### src/rtl/dso_cap_ctrl_pkg.sv
// Shared definitions for the DSO capture controller.
// State encodings are also read back through MCU status, so keep them stable.
package dso_cap_ctrl_pkg;

  typedef enum logic [2:0] {
    ST_IDLE  = 3'd0,
    ST_PRE   = 3'd1,
    ST_ARMED = 3'd2,
    ST_POST  = 3'd3,
    ST_DONE  = 3'd4
  } cap_state_e;

  function automatic logic is_capturing(input cap_state_e s);
    return (s == ST_PRE) || (s == ST_ARMED) || (s == ST_POST);
  endfunction

endpackage

### src/rtl/dso_cap_ctrl.sv
// Capture controller: pre-trigger fill, armed circular write, post-trigger count, done.
// Sequences sample-RAM writes and reports the trigger address for readout alignment.
module dso_cap_ctrl
  import dso_cap_ctrl_pkg::*;
#(
  parameter int ADDR_W = 10
) (
  input  logic              clk,
  input  logic              rst,
  input  logic              smp_en,
  input  logic              cap_start,
  input  logic              cap_abort,
  input  logic              force_trig,
  input  logic [ADDR_W-1:0] pre_len,
  input  logic              trig_sta,
  input  logic              trig_pluse,
  output logic              trig_clr,
  output logic              wr_en,
  output logic [ADDR_W-1:0] wr_addr,
  output logic [ADDR_W-1:0] trig_addr,
  output logic              cap_busy,
  output logic              cap_done
);

  localparam logic [ADDR_W:0] DEPTH_V = {1'b1, {ADDR_W{1'b0}}};

  cap_state_e        state, state_nxt;
  logic [ADDR_W-1:0] pre_q;
  logic [ADDR_W-1:0] pre_clamp;
  logic [ADDR_W:0]   cnt;
  logic [ADDR_W:0]   post_load;
  logic              trig_evt;
  logic              unused_trig_sta;

  // Trigger status is only observed; sequencing relies on the pulse.
  assign unused_trig_sta = trig_sta;

  // The pre_len port width already bounds the request to DEPTH-1.
  assign pre_clamp = pre_len;
  assign trig_evt  = (state == ST_ARMED) && (trig_pluse || force_trig);
  assign post_load = DEPTH_V - {1'b0, pre_q} - {{ADDR_W{1'b0}}, smp_en};

  assign wr_en    = smp_en && is_capturing(state);
  assign cap_busy = is_capturing(state);
  assign cap_done = (state == ST_DONE);
  assign trig_clr = !((state == ST_ARMED) || (state == ST_POST));

  always_ff @(posedge clk) begin
    if (rst) state <= ST_IDLE;
    else     state <= state_nxt;
  end

  always_comb begin
    state_nxt = state;
    case (state)
      ST_PRE:   if (smp_en && ((cnt + 1'b1) == {1'b0, pre_q})) state_nxt = ST_ARMED;
      ST_ARMED: if (trig_evt) state_nxt = (post_load == '0) ? ST_DONE : ST_POST;
      ST_POST:  if (smp_en && (cnt == {{ADDR_W{1'b0}}, 1'b1})) state_nxt = ST_DONE;
      default:  state_nxt = state;
    endcase
    if (cap_start) state_nxt = (pre_clamp != '0) ? ST_PRE : ST_ARMED;
    if (cap_abort) state_nxt = ST_IDLE;
  end

  // cnt counts pre-fill samples upward, then is reloaded as the post-trigger down-counter.
  always_ff @(posedge clk) begin
    if (rst) begin
      wr_addr   <= '0;
      trig_addr <= '0;
      pre_q     <= '0;
      cnt       <= '0;
    end else if (cap_abort) begin
      wr_addr   <= wr_addr;
    end else if (cap_start) begin
      wr_addr   <= '0;
      pre_q     <= pre_clamp;
      cnt       <= '0;
    end else begin
      if (wr_en) wr_addr <= wr_addr + 1'b1;
      case (state)
        ST_PRE:   if (smp_en) cnt <= cnt + 1'b1;
        ST_ARMED: if (trig_evt) begin
                    trig_addr <= wr_addr;
                    cnt       <= post_load;
                  end
        ST_POST:  if (smp_en) cnt <= cnt - 1'b1;
        default:  cnt <= cnt;
      endcase
    end
  end

endmodule

### config.mk
export PLATFORM = ihp-sg13g2
export DESIGN_NAME = dso_cap_ctrl
export DESIGN_NICKNAME = d
export VERILOG_FILES = /design/src/rtl/dso_cap_ctrl_pkg.sv /design/src/rtl/dso_cap_ctrl.sv
export SDC_FILE = /design/constraint.sdc
export NUM_CORES = 1
export LEC_CHECK = 0
export BUFFER_PORTS_ARGS = -buffer_cell sg13g2_buf_2
export CORE_MARGIN = 20
export CORE_UTILIZATION = 54
export DETAILED_ROUTE_END_ITERATION = 8
export GPL_TIMING_DRIVEN = 0
export PLACE_DENSITY = 0.82
export SYNTH_ARGS = -nofsm -noshare
export SYNTH_HDL_FRONTEND = slang
export SYNTH_SLANG_ARGS = --single-unit
### constraint.sdc
create_clock -name clk -period 1.4 [get_ports clk]
set_input_delay 0.28 -clock clk [delete_from_list [all_inputs] [get_ports clk]]
set_output_delay 0.28 -clock clk [all_outputs]
set_load 0.005 [all_outputs]
== Yosys cells after proc, flatten, opt, wreduce, memory -nomap -nowiden ==
Cells that the tools add are included.

* Bits of input ports: 18
* Output and inout port bits: 24
* Logic and storage cells: 56
* Bits in registers: 44

* $add $sub $neg: 5
* Reductions and logical operators: 19
* Muxes and demuxes: 14
* Equal/unequal tests: 11
* Bitwise gates (word level): 2

{| class="wikitable"
|+ Operators by type and width
! operator !! number
|-
| $mux W11 || 4
|-
| $pmux W11 S3 || 1
|-
| $mux W10 || 2
|-
| $mux W3 || 5
|-
| $add A11 B1 Y11 const B || 1
|-
| $eq A11 B1 Y1 const B || 1
|-
| $eq A11 B10 Y1 || 1
|-
| $logic_not A11 Y1 || 1
|-
| $sub A11 B1 Y11 || 1
|-
| $sub A11 B1 Y11 const B || 1
|-
| $sub A11 B10 Y11 const A || 1
|-
| $add A10 B1 Y10 const B || 1
|-
| $reduce_bool A10 Y1 || 1
|-
| $ne A3 B3 Y1 const B || 3
|-
| $pmux W3 S3 || 1
|-
| $reduce_and A4 Y1 || 2
|-
| $eq A3 B2 Y1 const B || 2
|-
| $ne A3 B2 Y1 const B || 2
|-
| $reduce_and A5 Y1 || 1
|-
| $logic_and A1 B1 Y1 || 4
|-
| $logic_or A1 B1 Y1 || 4
|-
| $reduce_and A2 Y1 || 2
|-
| $reduce_bool A4 Y1 || 1
|-
| $eq A3 B1 Y1 const B || 1
|-
| other kinds (6) || 7
|}

== Longest topological paths before layout ==
* Word-level depth: 7
* Depth in mapped cells: 10
* Depth with buffers taken out: 7

== Worst setup path after synthesis ==
Ideal clock, no wire load.

* Kind: reg2reg
* Start: register cnt[6]
* End: register state[0]
* Required time: 1.281 ns
* Path buffers: 2
* Slack: 0.066 ns
* Stages on the path, launching flop included: 9
* Setup time: 0.119 ns
* Clock period less this slack: 1.334 ns
* Arrival time: 1.215 ns
* Cells stage by stage: dfrbpq_1 -> buf_8 -> or4_1 -> or4_1 -> a21o_1 -> buf_4 -> nor3_2 -> nand4_1 -> a21o_1

* Longest elaborated chain between the ends: 5
* Elaborated cells on any way between the ends: 8
* Those cells by class: add/sub: 1; eq/ne: 4; reduce/logical: 3

{| class="wikitable"
|+ RTL lines
! what !! line !! text
|-
| start: declaration || dso_cap_ctrl.sv:30 || <nowiki>logic [ADDR_W:0] cnt;</nowiki>
|-
| start signal: assignment || dso_cap_ctrl.sv:81 || <nowiki>ST_PRE: if (smp_en) cnt <= cnt + 1'b1;</nowiki>
|-
| start signal: assignment || dso_cap_ctrl.sv:84 || <nowiki>cnt <= post_load;</nowiki>
|-
| start signal: assignment || dso_cap_ctrl.sv:86 || <nowiki>ST_POST: if (smp_en) cnt <= cnt - 1'b1;</nowiki>
|-
| $add A11 B1 Y11 || dso_cap_ctrl.sv:56 || <nowiki>ST_PRE: if (smp_en && ((cnt + 1'b1) == {1'b0, pre_q})) state_nxt = ST_ARMED;</nowiki>
|-
| $eq A11 B10 Y1 || dso_cap_ctrl.sv:56 ||
|-
| $logic_and A1 B1 Y1 || dso_cap_ctrl.sv:56 ||
|-
| $ne A3 B2 Y1 (no source line) || n/a ||
|-
| $reduce_and A4 Y1 (no source line) * || n/a ||
|-
| end signal: assignment || dso_cap_ctrl.sv:50 || <nowiki>else state <= state_nxt;</nowiki>
|-
| end: declaration || dso_cap_ctrl.sv:27 || <nowiki>cap_state_e state, state_nxt;</nowiki>
|}

Every way passes the cells marked *; elsewhere a longest branch is shown, timed or not.
A chain may end at the register's enable or synchronous reset.

== Final worst setup path ==
* Start: register cnt[3]
* End: register cnt[7]

* Longest elaborated chain between the ends: 4
* Elaborated cells on any way between the ends: 6
* Those cells by class: add/sub: 2; mux: 4

{| class="wikitable"
|+ RTL lines
! what !! line !! text
|-
| $sub A11 B1 Y11 or $add A11 B1 Y11 (tied branches) || dso_cap_ctrl.sv:86, dso_cap_ctrl.sv:81 ||
|-
| $mux W11, on equally long branches || dso_cap_ctrl.sv:86, dso_cap_ctrl.sv:81 ||
|-
| $pmux W11 S3 * || dso_cap_ctrl.sv:80 || <nowiki>case (state)</nowiki>
|-
| $mux W11 * || dso_cap_ctrl.sv:74 || <nowiki>end else if (cap_start) begin</nowiki>
|}

Every way passes the cells marked *; elsewhere a longest branch is shown, timed or not. The select of a mux whose other input is x is not followed.

==> flow_summary.yaml <==
min_path:
  min_from: "pre_len[5]"
  timing.hold.worst.class: "input pin to register"
  holdPathEnd: "pre_q[5]"
  hold_depth: 3
pwr:
  p_clk_share_pct: 20.4
  sequentialPowerShare_pct: 64.9
  power_switching_share_pct: 20.1
  internal-power_mw: 2.13
  switchingPower_uw: 535
  total_power_mw: 2.67
  power-per-cell-area_nw_per_um2: 333
  p_leak_nw: 223
  comb_power_share_pct: 14.7
  ir_drop_uv: 4050
worst_setup_path:
  cpLargestDelayFamily: "compound AO/OA/AOI/OAI gates"
  cp_cell_sequence: "buf_8 -> buf_16 -> or4_1 -> buf_1 -> nor4_1 -> o21ai_1 -> a21oi_1 -> a21o_1 -> a221oi_1"
  worst_setup_path_end_kind: "register"
  worstPathRequired_ns: 1.49
  worst_r2r_endpoint: "cnt[7]"
  timing.critical_path.fanout_max: 7
  critical_path_buf_inv_count: 3
  timing.critical_path.arrival_ns: 1.58
  worst_r2r_path_depth: 9
  critical_path.slowest_cell: "or4_1"
  worst-setup-path-type: "register to register"
  cp_num_cells: 9
  timing.critical_path.slowest_cell_delay_ns: 0.26
  launching_point_of_the_worst_reg2reg_path: "cnt[3]"
  reg2reg_slack_ns: -0.09
  setup.worst_path.start_class: "register"
yosys:
  yosysWarnings: 1
  post_synth.cell_area_avg_um2: 13.4
  synth_seq_area_share_pct: 35.1
  synthesis.instances: 457
  synth_area_um2: 6140
  synthDistinctLibCells: 34
  synth_seq_cells: 44
global_route:
  antenna_found_initial: 0
  grt.total_usage_pct: 9.66
  gr-total-overflow: 0
  grt_first_pass_wirelength_um: 23600
  grt_max_degree: 9
  first_global_vias: 3588
placed_design:
  placed_cell_area_um2: 7020
  gp_congestion: 0.510
  dp.cells: 569
  port_buffers: 38
  dpl_worst_slack_ns: -0.332
  detailedPlacementHpwl_um: 11400
drt:
  wire_length_on_metal4_um: 2160
  antenna_left: 0
  drt_wl_total_um: 16900
  vias: 4093
  drc: 0
  avgViaCountPerCell: 6.50
  detailroute.wirelength.metal3_um: 6820
  wl_per_cell_um: 26.8
  detail_route.wirelength.metal2_um: 7720
  first_iter_violations: 449
  first_pass_iters: 5
floorplanning:
  die-width_um: 147
  die_height_um: 147
  row_count: 27
  start_util_pct: 56.7
  nWellTaps: 0
  core_region_area_um2: 10800
  die_area_um2: 21500
  num_io_pins: 42
timing:
  pins_over_their_fanout_limit: 0
  min_period_over_period_pct: 107
  transition_time_at_the_pin_with_the_least_slew_margin_ns: 0.284
  timing.slew.headroom_pct: 88.7
  slew_violations: 0
  maxClockFrequency_mhz: 670
  report.final.hold_viol_count: 0
  worst_hold_slack_ns: 0.221
  layout_setup_ws_ns: -0.0917
  final_period_minus_worst_setup_slack_ns: 1.49
  number_of_setup_violations_in_the_final_report: 7
  grt_setup_unrepaired: "yes"
  skew_ns: 0.0100
finish:
  filler_cell_count: 508
  layout-area-overhead-vs-synth_pct: 30.3
  num-nets-final: 646
  finalInstanceArea_um2: 8000
  drive_gt1_share_pct: 20.2
  n_antenna_cell: 0
  finish.cell_count_without_fillers: 630
clock_tree:
  cts_buffers: 9
  h-tree-depth: 3
  clock_path_buffers: 2
  path_clk_slew_ns: 0.05
  tritoncts: "built"
  clk_root_buffer_cell: "buf_4"
  clock-sinks: 44
  insertion_delay_ns: 0.23
status:
  status: "complete, but fails checks"
  violations: "setup timing"
flow_run:
  drv.max_cap_violation_count: 0
## through the flow
| stage | setup TNS, ns | util (%) |
|---|---|---|
| 2_1_floorplan | 0 | - |
| 3_3_place_gp | -0.652 | 62.8 |
| 3_5_place_dp | -4.61 | 64.9 |
| 4_1_cts | -0.0531 | 69.2 |
| 5_1_grt | -1.01 | 73.9 |
| 6_report | -0.440 | 73.9 |
## how the worst max path moves through the flow
stage                       from        to  slack (ns)
after floorplan           cnt[6]  state[0]        0.07
after CTS                 cnt[4]  state[0]       -0.03
after detailed placement  cnt[0]  state[0]       -0.33
after global placement    cnt[4]  state[0]       -0.14
after global routing      cnt[3]    cnt[7]       -0.15
final                     cnt[3]    cnt[7]       -0.09
## worst reg2reg max path, stage delays in order (launching register included)
cell      delay (ns)
dfrbpq_2        0.20
buf_8           0.08
buf_16          0.07
or4_1           0.26
buf_1           0.10
nor4_1          0.17
o21ai_1         0.12
a21oi_1         0.12
a21o_1          0.13
a221oi_1        0.10
## logic make-up after synthesis
logic type                Yosys count  synth area share [%]
xor gates and xnor gates           24                  5.67
other                               1                 0.118
muxes                               5                  1.48
DFF                                44                  35.1
and+or+nand+nor                   218                  32.9
AOI/OAI and AO/OA                  93                  15.4
buffers and inverters              72                  9.28
## flip-flops by register name (all words and copies together) (netlist names)
name       count
state          3
cnt           11
pre_q         10
wr_addr       10
trig_addr     10
## area by class of cell
cell class	count	area (µm²)	area share, %
Clock inverter	4	21.8	0.272
Multi-Input combinational cell	340	3500	43.8
Clock buffer	9	131	1.63
Inverter	21	116	1.45
Timing Repair Buffer	123	1220	15.3
Tie cell	44	319	3.99
Sequential cell	44	2170	27.1
Buffer	45	513	6.42
## routing by layer
layer   vias up  global-route usage, %  part of all wire [%]
Metal2     1805                   24.3                    46
Metal1     1921                      -                     -
Metal4       27                  0.774                    13
Metal5        -                      0                  0.90
Metal3      340                   14.8                    40
## cell usage after synthesis (all sizes together)
| cell | count | area [µm²] |
|---|---|---|
| nand3 | 17 | 154 |
| a22oi | 10 | 108 |
| a21o | 7 | 88.9 |
| mux2 | 5 | 90.7 |
| tiehi | 1 | 7.26 |
| a221oi | 11 | 160 |
| and4 | 4 | 58.1 |
| nand4 | 16 | 174 |
| and2 | 3 | 27.2 |
| nor4 | 13 | 174 |
| xor2 | 9 | 131 |
| o21ai | 22 | 200 |
| xnor2 | 15 | 218 |
| nor2b | 9 | 85.3 |
| and3 | 2 | 25.4 |
| a21oi | 43 | 390 |
| or2 | 11 | 99.8 |
| nand3b | 7 | 88.9 |
| nor3 | 24 | 232 |
| nand2 | 59 | 428 |
| dfrbpq | 44 | 2160 |
| inv | 21 | 114 |
| or3 | 3 | 38.1 |
| nor2 | 37 | 279 |
| or4 | 7 | 102 |
| nand2b | 6 | 54.4 |
| buf | 51 | 455 |
## layout by cell type (no fill, tap or decap), types with 6 or more instances in the layout
cell type	n
a221oi_1	11
tiehi	44
xnor2_1	15
nor2_1	32
buf_2	56
nand4_1	16
buf_1	86
a21oi_1	40
or2_1	11
nor2b_1	7
nor3_1	18
dfrbpq_1	36
nor4_1	8
buf_8	15
or4_1	7
a21o_1	6
a22oi_1	10
o21ai_1	22
buf_4	17
nand3_1	17
nor3_2	6
xor2_1	9
nand2_1	57
dfrbpq_2	8
inv_1	24
nand3b_1	7
## power groups by stage
stage	logic, mW	registers (mW)	clock network, mW
floorplan	0.217	1.75	0
CTS	0.332	1.73	0.557
global placement	0.289	1.75	0
detailed placement	0.313	1.75	0
global route	0.417	1.73	0.602
finish	0.392	1.73	0.543
## repair_timing
action	CTS	global route
pin swaps	19	29
hold endpoints to repair	0	0
setup buffers	17	38
hold buffers	0	0
gates resized for setup	49	37
setup endpoints to repair	26	25
Power figures use the tool's default switching activity.
